===== src/rtl/dp_pkg.sv =====
// Shared encodings for the parametrised datapath:
// ALU opcodes, bus selects, read FSM states, CCR bit positions.
package dp_pkg;

    // ADD/SUB use A and B; INC/DEC/PASS use A only.
    localparam logic [3:0] ALU_ADD  = 4'd0;
    localparam logic [3:0] ALU_SUB  = 4'd1;
    localparam logic [3:0] ALU_AND  = 4'd2;
    localparam logic [3:0] ALU_OR   = 4'd3;
    localparam logic [3:0] ALU_XOR  = 4'd4;
    localparam logic [3:0] ALU_INC  = 4'd5;
    localparam logic [3:0] ALU_DEC  = 4'd6;
    localparam logic [3:0] ALU_PASS = 4'd7;

    localparam logic [1:0] BUS1_PC  = 2'b00;
    localparam logic [1:0] BUS1_REG = 2'b01;
    localparam logic [1:0] BUS1_MDR = 2'b10;
    localparam logic [1:0] BUS1_SP  = 2'b11;

    localparam logic [1:0] BUS2_ALU  = 2'b00;
    localparam logic [1:0] BUS2_BUS1 = 2'b01;
    localparam logic [1:0] BUS2_MDR  = 2'b10;
    localparam logic [1:0] BUS2_ZERO = 2'b11;

    typedef enum logic {
        RD_IDLE = 1'b0,
        RD_WAIT = 1'b1
    } rd_state_e;

    localparam int CCR_N = 3;
    localparam int CCR_Z = 2;
    localparam int CCR_V = 1;
    localparam int CCR_C = 0;

endpackage


===== src/rtl/data_path_param_alu.sv =====
// Combinational ALU: result plus NZVC flags.
// C is carry-out for additions and borrow for subtractions.
module dp_alu
    import dp_pkg::*;
#(
    parameter int DATA_W = 8
) (
    input  logic [3:0]        op,
    input  logic [DATA_W-1:0] a,
    input  logic [DATA_W-1:0] b,
    output logic [DATA_W-1:0] result,
    output logic [3:0]        flags
);

    localparam int M = DATA_W - 1;

    logic [DATA_W:0] wide;
    logic            v;
    logic            c;

    always_comb begin
        wide   = '0;
        result = '0;
        v      = 1'b0;
        c      = 1'b0;
        case (op)
            ALU_ADD: begin
                wide   = {1'b0, a} + {1'b0, b};
                result = wide[M:0];
                c      = wide[DATA_W];
                v      = (a[M] == b[M]) && (result[M] != a[M]);
            end
            ALU_SUB: begin
                wide   = {1'b0, a} - {1'b0, b};
                result = wide[M:0];
                c      = wide[DATA_W];
                v      = (a[M] != b[M]) && (result[M] != a[M]);
            end
            ALU_AND:  result = a & b;
            ALU_OR:   result = a | b;
            ALU_XOR:  result = a ^ b;
            ALU_INC: begin
                wide   = {1'b0, a} + (DATA_W+1)'(1);
                result = wide[M:0];
                c      = wide[DATA_W];
                v      = !a[M] && result[M];
            end
            ALU_DEC: begin
                wide   = {1'b0, a} - (DATA_W+1)'(1);
                result = wide[M:0];
                c      = wide[DATA_W];
                v      = a[M] && !result[M];
            end
            ALU_PASS: result = a;
            default:  result = '0;
        endcase
        flags        = '0;
        flags[CCR_N] = result[M];
        flags[CCR_Z] = (result == '0);
        flags[CCR_V] = v;
        flags[CCR_C] = c;
    end

endmodule


===== src/rtl/data_path_param.sv =====
// Parametrised microcontroller datapath: IR/MAR/PC/SP/MDR/Rn/CCR,
// two buses, ALU, stack pointer and a stalling memory-read handshake.
module data_path_param
    import dp_pkg::*;
#(
    parameter  int               DATA_W = 8,
    parameter  int               ADDR_W = 8,
    parameter  int               NREGS  = 4,
    parameter  logic [ADDR_W-1:0] SP_TOP = '1,
    localparam int               RSEL_W = $clog2(NREGS)
) (
    input  logic              clk,
    input  logic              reset,
    input  logic              ir_load,
    input  logic              mar_load,
    input  logic              pc_load,
    input  logic              pc_inc,
    input  logic              ccr_load,
    input  logic              pc_rel,
    input  logic              reg_wr_en,
    input  logic [RSEL_W-1:0] reg_wr_sel,
    input  logic [RSEL_W-1:0] reg_rd_sel,
    input  logic [RSEL_W-1:0] alu_b_reg_sel,
    input  logic [1:0]        bus1_sel,
    input  logic [1:0]        bus2_sel,
    input  logic [3:0]        alu_sel,
    input  logic              alu_b_sel,
    input  logic              sp_push,
    input  logic              sp_pop,
    input  logic              mem_rd,
    input  logic              mem_ack,
    input  logic [DATA_W-1:0] from_memory,
    output logic [DATA_W-1:0] to_memory,
    output logic              mem_req,
    output logic              stall,
    output logic              mdr_valid,
    output logic [DATA_W-1:0] ir,
    output logic [ADDR_W-1:0] address,
    output logic [ADDR_W-1:0] sp,
    output logic [3:0]        ccr,
    output logic              stack_err
);

    if (ADDR_W > DATA_W) begin : g_bad_addr_w
        $error("data_path_param: ADDR_W must not exceed DATA_W");
    end
    if (NREGS < 2) begin : g_bad_nregs
        $error("data_path_param: NREGS must be at least 2");
    end

    rd_state_e         state;
    logic [ADDR_W-1:0] pc;
    logic [DATA_W-1:0] mdr;
    logic [DATA_W-1:0] regs [NREGS];

    logic [DATA_W-1:0] bus1;
    logic [DATA_W-1:0] bus2;
    logic [DATA_W-1:0] bus2_pre;
    logic [DATA_W-1:0] alu_b;
    logic [DATA_W-1:0] alu_res;
    logic [3:0]        alu_flags;

    always_comb begin
        bus1 = '0;
        unique case (bus1_sel)
            BUS1_PC:  bus1 = DATA_W'(pc);
            BUS1_REG: bus1 = regs[reg_rd_sel];
            BUS1_MDR: bus1 = mdr;
            BUS1_SP:  bus1 = DATA_W'(sp);
        endcase
    end

    // BUS2 without the ALU leg, so ALU B never feeds back on itself.
    always_comb begin
        bus2_pre = '0;
        unique case (bus2_sel)
            BUS2_BUS1: bus2_pre = bus1;
            BUS2_MDR:  bus2_pre = mdr;
            default:   bus2_pre = '0;
        endcase
    end

    always_comb begin
        if (alu_b_sel && (bus2_sel != BUS2_ALU))
            alu_b = bus2_pre;
        else
            alu_b = regs[alu_b_reg_sel];
        bus2 = (bus2_sel == BUS2_ALU) ? alu_res : bus2_pre;
    end

    dp_alu #(.DATA_W(DATA_W)) u_alu (
        .op     (alu_sel),
        .a      (bus1),
        .b      (alu_b),
        .result (alu_res),
        .flags  (alu_flags)
    );

    assign to_memory = bus1;
    assign stall     = mem_req;

    always_ff @(posedge clk or posedge reset) begin
        if (reset) begin
            state     <= RD_IDLE;
            mem_req   <= 1'b0;
            mdr_valid <= 1'b0;
            mdr       <= '0;
        end else begin
            mdr_valid <= 1'b0;
            unique case (state)
                RD_IDLE: begin
                    if (mem_rd) begin
                        state   <= RD_WAIT;
                        mem_req <= 1'b1;
                    end
                end
                RD_WAIT: begin
                    if (mem_ack) begin
                        mdr       <= from_memory;
                        state     <= RD_IDLE;
                        mem_req   <= 1'b0;
                        mdr_valid <= 1'b1;
                    end
                end
            endcase
        end
    end

    always_ff @(posedge clk or posedge reset) begin
        if (reset) begin
            ir        <= '0;
            address   <= '0;
            pc        <= '0;
            sp        <= SP_TOP;
            ccr       <= '0;
            stack_err <= 1'b0;
            for (int i = 0; i < NREGS; i++)
                regs[i] <= '0;
        end else if (!mem_req) begin
            if (ir_load)
                ir <= bus2;
            if (mar_load)
                address <= bus2[ADDR_W-1:0];
            if (pc_load)
                pc <= pc_rel ? pc + mdr[ADDR_W-1:0]
                             : bus2[ADDR_W-1:0];
            else if (pc_inc)
                pc <= pc + ADDR_W'(1);
            if (reg_wr_en)
                regs[reg_wr_sel] <= bus2;
            if (ccr_load)
                ccr <= alu_flags;
            // Over/underflow leaves SP in place and latches the error.
            if (sp_push && !sp_pop) begin
                if (sp == '0)
                    stack_err <= 1'b1;
                else
                    sp <= sp - ADDR_W'(1);
            end else if (sp_pop && !sp_push) begin
                if (sp == SP_TOP)
                    stack_err <= 1'b1;
                else
                    sp <= sp + ADDR_W'(1);
            end
        end
    end

endmodule


===== config.mk =====
export PLATFORM = asap7
export DESIGN_NAME = data_path_param
export DESIGN_NICKNAME = d
export VERILOG_FILES = /design/src/rtl/dp_pkg.sv /design/src/rtl/data_path_param_alu.sv /design/src/rtl/data_path_param.sv
export SDC_FILE = /design/constraint.sdc
export NUM_CORES = 1
export LEC_CHECK = 0
export ABC_AREA = 1
export BUFFER_PORTS_ARGS = -buffer_cell BUFx2_ASAP7_75t_R
export CAP_MARGIN = 20
export CORE_ASPECT_RATIO = 0.9
export CORE_MARGIN = 2
export CORE_UTILIZATION = 35
export CORNER = BC
export CTS_CLUSTER_SIZE = 12
export DETAILED_ROUTE_END_ITERATION = 10
export SLEW_MARGIN = 0
export SYNTH_ARGS = -nofsm -noshare
export SYNTH_HDL_FRONTEND = slang
export SYNTH_HIERARCHICAL = 1
export SYNTH_MINIMUM_KEEP_SIZE = 0
export SYNTH_SLANG_ARGS = --single-unit

===== constraint.sdc =====
# times in ps, capacitances in fF
create_clock -name clk -period 850 [get_ports clk]
set_input_delay 0 -clock clk [delete_from_list [all_inputs] [get_ports clk]]
set_output_delay 0 -clock clk [all_outputs]
set_load 1 [all_outputs]

# ---- Yosys cells after proc, flatten, opt, wreduce, memory -nomap -nowiden
# Cells that the tools add are included.
dict set report word_totals {
  regBits 80
  wordCells 121
}
dict set report op_classes {
  add_sub_neg 8
  bitwise_logic 8
  mux 35
  eq_ne 22
  n_reduce_logical 30
  order_cmp 4
}
# operator count
set op_table {}
lappend op_table {{two-way mux 8 bit} 14}
lappend op_table {{case mux 8 bit (8 select lines)} 1}
lappend op_table {{binary-select mux 8 bit (select 2 bit)} 2}
lappend op_table {{bitwise mux 32 bit} 1}
lappend op_table {{case mux 8 bit (4 select lines)} 1}
lappend op_table {{adder 8 x 1 -> 8 bit (second input constant)} 2}
lappend op_table {{demux 8 bit (select 2 bit)} 1}
lappend op_table {{equality test 4 x 3 -> 1 bit (second input constant)} 4}
lappend op_table {{logical NOT 8 bit} 2}
lappend op_table {{case mux 8 bit (2 select lines)} 1}
lappend op_table {{AND reduction 2 bit} 7}
lappend op_table {{two-way mux 1 bit} 10}
lappend op_table {{adder 8 x 1 -> 9 bit (second input constant)} 1}
lappend op_table {{adder 8 x 8 -> 9 bit} 1}
lappend op_table {{greater-or-equal comparator 3 bit (second input constant)} 3}
lappend op_table {{inverter 2 -> 3 bit} 3}
lappend op_table {{subtractor 8 x 1 -> 9 bit (second input constant)} 1}
lappend op_table {{subtractor 8 x 8 -> 9 bit} 1}
lappend op_table {{adder 8 bit} 1}
lappend op_table {{AND 8 bit} 1}
lappend op_table {{equality test 4 x 2 -> 1 bit (second input constant)} 2}
lappend op_table {{equality test 8 bit (second input constant)} 1}
lappend op_table {{logical AND 1 bit} 8}
lappend op_table {{!= test 2 bit (second input constant)} 4}
lappend op_table {{other kinds (18)} 34}

# ---- Depth between registers and ports, before layout
# Gate-level depths: netlist of the first run.
dict set report depth {
  depth_word 12
  ltp_mapped 24
  depth_no_buf 22
}

# ---- By module
# Netlist of the first run, hierarchy kept.
# module instances area_each_um2 seq_area_each_um2 cells_each
set modules_own_cells {}
lappend modules_own_cells {data_path_param 1 86.445 30.326 684}
lappend modules_own_cells {dp_alu 1 34.146 0.000 329}

# ---- Worst setup path before layout of the first run
# No wires, ideal clock.
dict set report synth_path {
  path_kind {flip-flop to flip-flop}
  startpoint {reg pc[5]}
  endpoint {reg regs[15] (netlist name)}
  setup_time_ps 14.7
  required_time_ps 835.3
  t_arrival_ps 359.4
  stages_incl_launch_ff 21
  path_buffers 1
  setup_slack_ps 475.9
  cell_sequence {DFFASRHQNx1 INVx1 AND2x2 NOR2x1 OAI21x1 OAI21x1 AND3x1 NOR2x1 XNOR2x2 NOR2x1 AOI21x1 OAI21x1 AND2x2 NOR2x1 NOR3x1 INVx1 BUFx2 NAND2x1 AND2x4 NAND2x1 OA21x2}
}
dict set report synth_via {
  elab_chain_len 7
  word_cells_on_any_way 10
  cone_classes {4 x add/sub; 6 x mux}
}
# item line
set synth_rtl {}
lappend synth_rtl {{start, declared} data_path_param.sv:52} ;# logic [ADDR_W-1:0] pc;
lappend synth_rtl {{start signal, assigned} data_path_param.sv:145} ;# pc <= pc_rel ? pc + mdr[ADDR_W-1:0]
lappend synth_rtl {{start signal, assigned} data_path_param.sv:148} ;# pc <= pc + ADDR_W'(1);
lappend synth_rtl {{case mux 8 bit (4 select lines) *} data_path_param.sv:65} ;# unique case (bus1_sel)
lappend synth_rtl {{case mux 8 bit (2 select lines) *} data_path_param.sv:76} ;# unique case (bus2_sel)
lappend synth_rtl {{two-way mux 8 bit *} data_path_param.sv:84} ;# if (alu_b_sel && (bus2_sel != BUS2_ALU))
lappend synth_rtl {{via alu_b[5]} data_path_param.sv:59} ;# logic [DATA_W-1:0] alu_b;
lappend synth_rtl {{subtractor 8 x 8 -> 9 bit / adder 8 x 8 -> 9 bit (equally long branches)} {data_path_param_alu.sv:34, data_path_param_alu.sv:28}}
lappend synth_rtl {{case mux 8 bit (8 select lines) *} data_path_param_alu.sv:26} ;# case (op)
lappend synth_rtl {{via alu_flags[3]} data_path_param.sv:61} ;# logic [3:0] alu_flags;
lappend synth_rtl {{two-way mux 8 bit *} data_path_param.sv:88} ;# bus2 = (bus2_sel == BUS2_ALU) ? alu_res : bus2_pre;
lappend synth_rtl {{bitwise mux 32 bit *} data_path_param.sv:150} ;# regs[reg_wr_sel] <= bus2;
lappend synth_rtl {{end signal, assigned by index} data_path_param.sv:150}
lappend synth_rtl {{end, declared} data_path_param.sv:54} ;# logic [DATA_W-1:0] regs [NREGS];
# Mark *: on every way through the listed nets, which the timed path passes. The rest lies on a longest branch.
# A chain may end at the register's enable or synchronous reset.

# ---- Worst setup path in the final report of the first run
dict set report layout_path {
  startpoint {reg pc[5]}
  endpoint {reg pc[6]}
}
dict set report layout_via {
  elab_chain_len 8
  word_cells_on_any_way 14
  cone_classes {6 x add/sub; 8 x mux}
}
# item line
set layout_rtl {}
lappend layout_rtl {{case mux 8 bit (4 select lines) *} data_path_param.sv:65}
lappend layout_rtl {{case mux 8 bit (2 select lines) *} data_path_param.sv:76}
lappend layout_rtl {{two-way mux 8 bit *} data_path_param.sv:84}
lappend layout_rtl {{via alu_b[5]} data_path_param.sv:59}
lappend layout_rtl {{subtractor 8 x 8 -> 9 bit / adder 8 x 8 -> 9 bit (equally long branches)} {data_path_param_alu.sv:34, data_path_param_alu.sv:28}}
lappend layout_rtl {{case mux 8 bit (8 select lines) *} data_path_param_alu.sv:26}
lappend layout_rtl {{via alu_res[6]} data_path_param.sv:60} ;# logic [DATA_W-1:0] alu_res;
lappend layout_rtl {{two-way mux 8 bit *} data_path_param.sv:88}
lappend layout_rtl {{two-way mux 8 bit *} data_path_param.sv:145}
lappend layout_rtl {{two-way mux 8 bit *} data_path_param.sv:144} ;# if (pc_load)
# Mark *: on every way through the listed nets, which the timed path passes. The rest lies on a longest branch. The select of a mux whose other input is x is not followed.

==> run metrics, run 1 <==
dpl cell area=128 sq um; Period Utilization, post-route=48.1%; fraction of layout cells with a size suffix above 1=28.1%; r2r startpoint=pc[5]; final hold vios=0; # Max-Cap Violations=0; Synth Flop Type=DFFASRHQNx1; worst IR drop on VDD=approximately 1.6 mV; Synth cell types=41; gp weighted congestion=between 0.5 and 0.6; Tot Pwr=968 uW; fin crit period=409 ps; Reg-to-Reg End=pc[6]; vias in the first global route=~8000; run status=completed; Worst Max-Slew Pin Slew=138 ps; final net count=1244; TNS Setup=0 ps; Worst R2R Path Depth=20; Routed WL per cell=roughly 2.1 um; Die W=~24 um; n_diodes=0; Post-Route WL=between 2000 and 3000 um; CTS Sinks=80; fmax=2.45 GHz; sequential area share after synthesis=approximately a quarter; Worst EP arrival=445 ps; ANT nets after route=0; CTS Buf Count=9; clk slew on worst S/H paths=20 ps; Worst slew margin=between 50% and 60%; reg-to-reg slack, setup=441 ps; Yosys warnings=33; CP Capture Type=flip-flop; global-route wire length before repair=4350 um; CTS root buffer=BUFx4; core area=around 340 sq um; Initial Utilization=35.8%; unrepaired setup endpoints after global routing=false; Worst Path Max Fanout=7; area grow syn2layout=12.1%; DRT iter0 DRCs=132; Async S/R FF share, synth=100%; die height=21.6 um; FP Rows=64; Vias=8918; port buffer count=75; Leak Pwr=73.3 nW; H-tree Lvls=3; fin area=135 sq um; min-delay src=sp_pop; Vias/cell=6.68; Power Dens Cells=7160 nW/um^2; count leader, synth=INVx1; dominant cells by area after synthesis=DFFASRHQNx1 (25%), NOR2x1 (10%), AO21x1 (7.8%), NAND2x1 (6.8%), OAI21x1 (6.8%); post-layout util=about two fifths; Worst setup SP type=flip-flop; CP required=about 900 ps; Placement Setup Slack=437 ps; Fill cells=1745; Slew Viols, Final=0; Fin Clk Skew=~3.8 ps; Mapped Area=121 sq um; largest net degree at the start of global routing=53; setup violators final=0; CTS tree=built; Post-CTS Setup Bufs=0; Avg Inst Size Synth=0.119 sq um; Critical Path End=pc[6]; Clock Latency Late Sink=51 ps; I/O pin count=76; Total Routing Usage GR=6.67%; DP HPWL=~2200 um; clk buf depth=2; die area=just over 500 sq um; Residual DRC=0; Yosys top cell by area=DFFASRHQNx1; top cells by count, synth=INVx1 (153), NOR2x1 (139), AO21x1 (108), NAND2x1 (94), DFFASRHQNx1 (80); Congestion Overflow GR=0; final worst slack=between 400 and 500 ps; Cells after Synth=1013; Synth Register Bits=80; top cell type's share of synthesized area=25.1%; worst hold path type=in2reg; crit path launch=pc[5]; DR pass1 iterations=3; kind of critical path=reg2reg
-- final cells by class --
cell class	instances	area (sq um)	area share, %
multi-input cells	723	77.6	57.4
clock buffers	10	1.15	0.852
inverters	166	7.71	5.70
clock inverters	5	0.671	0.496
flip-flops and latches	80	30.3	22.4
well taps	128	3.73	2.76
tie cells	80	3.50	2.59
repair buffers	144	10.5	7.77
-- layer usage --
layer / part of all wire [%] / up-vias / global-route usage (%) / routed length (um)
M7: 0 / - / 0 / 0
M6: 0 / 0 / 0 / 0
M5: 2.7 / 0 / 1.24 / 77
M4: 6.7 / 62 / 1.64 / 189
M3: 48 / 369 / 13.6 / 1360
M2: 42 / 4982 / 15.8 / 1190
M1: - / 3505 / - / -
-- cells in the final DEF, fill, tap and decap left out, drive strengths merged --
master and instances:
OA21 38, OAI22 3, AOI22 7, NAND2 109, CKINVDC 1, NOR3 9
TIEHI 80, AO21 108, XNOR2 12, NOR2 156, DFFASRHQN 80, AO22 2
AND3 27, OR2 12, FA 4, OAI21 70, AND2 43, AOI21 63
INV 170, MAJ 1, BUF 154, AO221 1, NAND3 26, XOR2 24
AOI211 4, AND4 2, OR4 2
-- what timing repair did --
| action | 4_1_cts | 5_1_grt |
|---|---|---|
| hold endpoints to repair | 100 | 0 |
| resized for setup | 0 | 0 |
| hold buffers | 68 | 0 |
| endpoints found under the setup margin | 0 | 0 |
-- state kept, by name, indices dropped and copies added, names as in the netlist --
register / flops
regs: 32
sp: 8
mdr: 8
address: 8
ir: 8
ccr: 4
stack_err: 1
mem_req: 1
pc: 8
state: 1
mdr_valid: 1
-- report_power, final --
group | leakage (nW) | internal, mW | total [mW] | switching, mW
clock network | 1.27 | 0.0375 | 0.0933 | 0.0558
logic | 63.0 | 0.273 | 0.619 | 0.347
registers | 9.03 | 0.195 | 0.255 | 0.0600
-- worst max-delay path, cell delays in order, from the launching register on --
cell	delay [ps]
DFFASRHQNx1	58
INVx1	25
AND2x2	22
NOR2x1	9
OAI21x1	11
OAI21x1	19
AND3x1	23
NOR2x1	16
XNOR2x2	32
INVx1	26
OAI21x1	12
AOI21x1	11
XOR2x2	21
OAI21x1	12
NOR2x2	12
INVx1	7
AND2x2	14
INVx1	7
NAND3x1	29
OAI21x1	12
AOI21x1	10
-- through the flow --
step	instances	hold slack (ps)
final	1336	2.13
after global routing	1336	0.832
after CTS	1336	0.0146
after detailed placement	1253	17.5
after global placement	1253	17.7
after floorplan	1092	4.48
-- how the worst min path moves through the flow --
stage / to / cells after the start
finish: stack_err / 6
global route: stack_err / 6
CTS: stack_err / 6
detailed placement: state / 2
global placement: state / 2
floorplan: state / 1
-- cells by family (layout without fill, tap and decap cells) --
group / after synthesis / count (layout) / share of synthesized area (%)
xor gates and xnor gates: 36 / 36 / 4.79
DFF: 80 / 80 / 25.1
adders and majority gates: 5 / 5 / 0.786
and+or+nand+nor: 386 / 386 / 32.7
buffers and inverters: 209 / 325 / 10.5
AOI/OAI and AO/OA: 296 / 296 / 26.0
other: 1 / 80 / 0.0363
Note: power is estimated with default switching activity, not from simulation.
==> run 2: changes to the inputs <==
clock period = 370 ps   (was 850 ps; I/O delays follow)
==> run 2 against run 1 <==
Net effect: sequential power rose by 120%; hold slack got worse by 0.48 ps; routed wire length rose by 2.4%; clock power rose by 130%; clock-buffer cell count fell by 1; core utilization rose by 1.8 points; global-route usage rose by 0.16 points; sequential cell count did not move; die area did not move; final area rose by 4.6%; highest routed layer unchanged.
==> run metrics, run 2 (same netlist as run 1, synthesis figures left out) <==
run status=completed; Vias=9091 (+1.9%); Worst slew margin=49.9% (-6.9 points); CP cell instances=INVx1 -> OA21x2 -> OAI21x1 -> AOI21x1 -> OAI21x1 -> AND3x1 -> NOR2x2 -> XNOR2x2 -> NAND2x1 -> AOI21x1 -> BUFx3 -> AOI21x1 -> NAND2x1 -> NAND3x2 -> AND2x2 -> INVx1 -> NAND3x1 -> OAI21x1 -> AOI21x1; largest net degree at the start of global routing=45 (-15%); Residual DRC=0 (unchanged); I/O pin count=76 (unchanged); Slowest Stage Delay on Critical Path=48 ps (-10 ps); Vias/cell=6.53 (-2.2%); die area=509 sq um (unchanged); ANT nets after route=0 (unchanged); most common cell after layout, fill and taps aside=INVx1; core area=337 sq um (unchanged); reg-to-reg slack, setup=10 ps (-431 ps); most frequent cells in the layout=INVx1 (148), BUFx2 (138), NOR2x1 (137); DRT iter0 DRCs=145 (+9.8%); FP Rows=64 (unchanged); port buffer count=75 (unchanged); CTS Sinks=80 (unchanged); post-layout util=42.0% (+1.8 points); unrepaired setup endpoints after global routing=true; # Max-Cap Violations=0 (unchanged); CTS Buf Count=9 (unchanged); dpl cell area=133 sq um (+3.5%); Period Utilization, post-route=97.3% (+49 points); Slew Viols, Final=0 (unchanged); setup violators final=0 (unchanged); kind of critical path=reg2reg; fmax=2.78 GHz (+14%); Largest register FFs=32 (unchanged); Congestion Overflow GR=0 (unchanged); n_diodes=0 (unchanged); Total Routing Usage GR=6.83% (+0.16 points); H-tree Lvls=3 (unchanged); CP required=407 ps (-479 ps); fraction of layout cells with a size suffix above 1=32.2% (+4.0 points); Routed WL per cell=2.07 um (-1.8%); clk buf depth=2 (unchanged); most used cell, CP=AOI21x1; fin area=141 sq um (+4.6%); Fill cells=1772 (+1.5%); Hold Crit Depth=5 (-1); grt M2 use=16.6% (+0.82 points); Worst R2R Path Depth=19 (-5.0%); CTS tree=built; final hold vios=0 (unchanged); Worst EP arrival=397 ps (-48 ps); M3 Usage GRT=13.9% (+0.32 points); CP Capture Type=flip-flop; Worst Path Max Fanout=7 (unchanged); Clock Latency Late Sink=52 ps (about the same); clk slew on worst S/H paths=24 ps (+4 ps); Biggest register=regs; Leak Pwr=78.5 nW (+7.2%); area grow syn2layout=17.3%; Die W=23.6 um (unchanged); Initial Utilization=35.8% (unchanged); busiest grt layer=M2; Worst setup SP type=flip-flop; worst IR drop on VDD=3.49 mV (+120%); grt M4 use=1.29% (-0.35 points); fin crit period=360 ps (-48.9 ps); worst hold path type=in2reg; TNS Setup=0 ps (unchanged); Worst Max-Slew Pin Slew=160 ps (+22.1 ps); Tot Pwr=2.36 mW (+140%); CTS root buffer=BUFx4; gp weighted congestion=0.567 (+1.2%); final net count=1300 (+4.5%); CP max stage cell=DFFASRHQNx1; Power Dens Cells=16700 nW/um^2 (+130%); global-route wire length before repair=4480 um (+3.0%); DP HPWL=2290 um (+4.1%); DR pass1 iterations=4 (+1); die height=21.6 um (unchanged); Post-Route WL=2880 um (+2.4%); Fin Clk Skew=5.35 ps (+1.57 ps); vias in the first global route=8243 (+1.6%)
-- run 2: cell count changes in the layout (fill, tap and decap cells not counted), sizes merged --
| cell | delta |
|---|---|
| BUF | +55 |
| CKINVDC | +2 |
-- run 2: area by class of cell --
class	count	area, sq um	area share [%]
repair buffers	200	15.8	11.2
multi-input cells	723	78.0	55.2
tie cells	80	3.50	2.47
clock inverters	7	1.37	0.969
clock buffers	9	0.919	0.649
well taps	128	3.73	2.64
flip-flops and latches	80	30.3	21.4
inverters	166	7.77	5.49
-- run 2: final timing paths --
check | from | to
worst max-delay path | regs[2] | pc[4]
min in group asynchronous | reset | ir[2]
worst max register to register | regs[2] | pc[4]
max in group asynchronous | reset | regs[25]
worst min-delay path | reg_wr_sel[1] | regs[26]
worst min register to register | stack_err | stack_err
-- run 2: report_power, final --
part           switching, mW  internal, mW  total, mW
logic                  0.861         0.727       1.59
clock network          0.143        0.0752      0.219
registers              0.102         0.448      0.550
total                   1.11          1.25       2.36
-- run 2: critical path, delay by kind of cell (launching register included) --
kind                      cells  cell delay (ps)
and+or+nand+nor               7              125
DFF                           1               48
buffers and inverters         3               36
xor gates and xnor gates      1               33
AOI/OAI and AO/OA             8               97
-- run 2: timing repair --
action	4_1_cts	5_1_grt
hold buffers	63	0
cloned	0	0
resized for setup	1	8
setup buffers	0	13
hold endpoints to repair	107	0
pin swaps	0	10
setup endpoints to repair	2	30
-- run 2: through the flow --
stage	cells	hold slack (ps)	setup WS, ps
floorplan	1092	4.48	2.52
global placement	1301	17.7	4.97
detailed placement	1301	17.7	1.75
CTS	1380	0.750	3.81
global route	1393	1.15	-0.649
finish	1393	1.66	10.1
-- run 2: layer usage --
metal / routed length [um] / vias to the layer above
M6: 0 / 0
M3: 1410 / 385
M4: 182 / 57
M2: 1220 / 5032
M5: 65 / 0
M7: 0 / -
M1: - / 3617
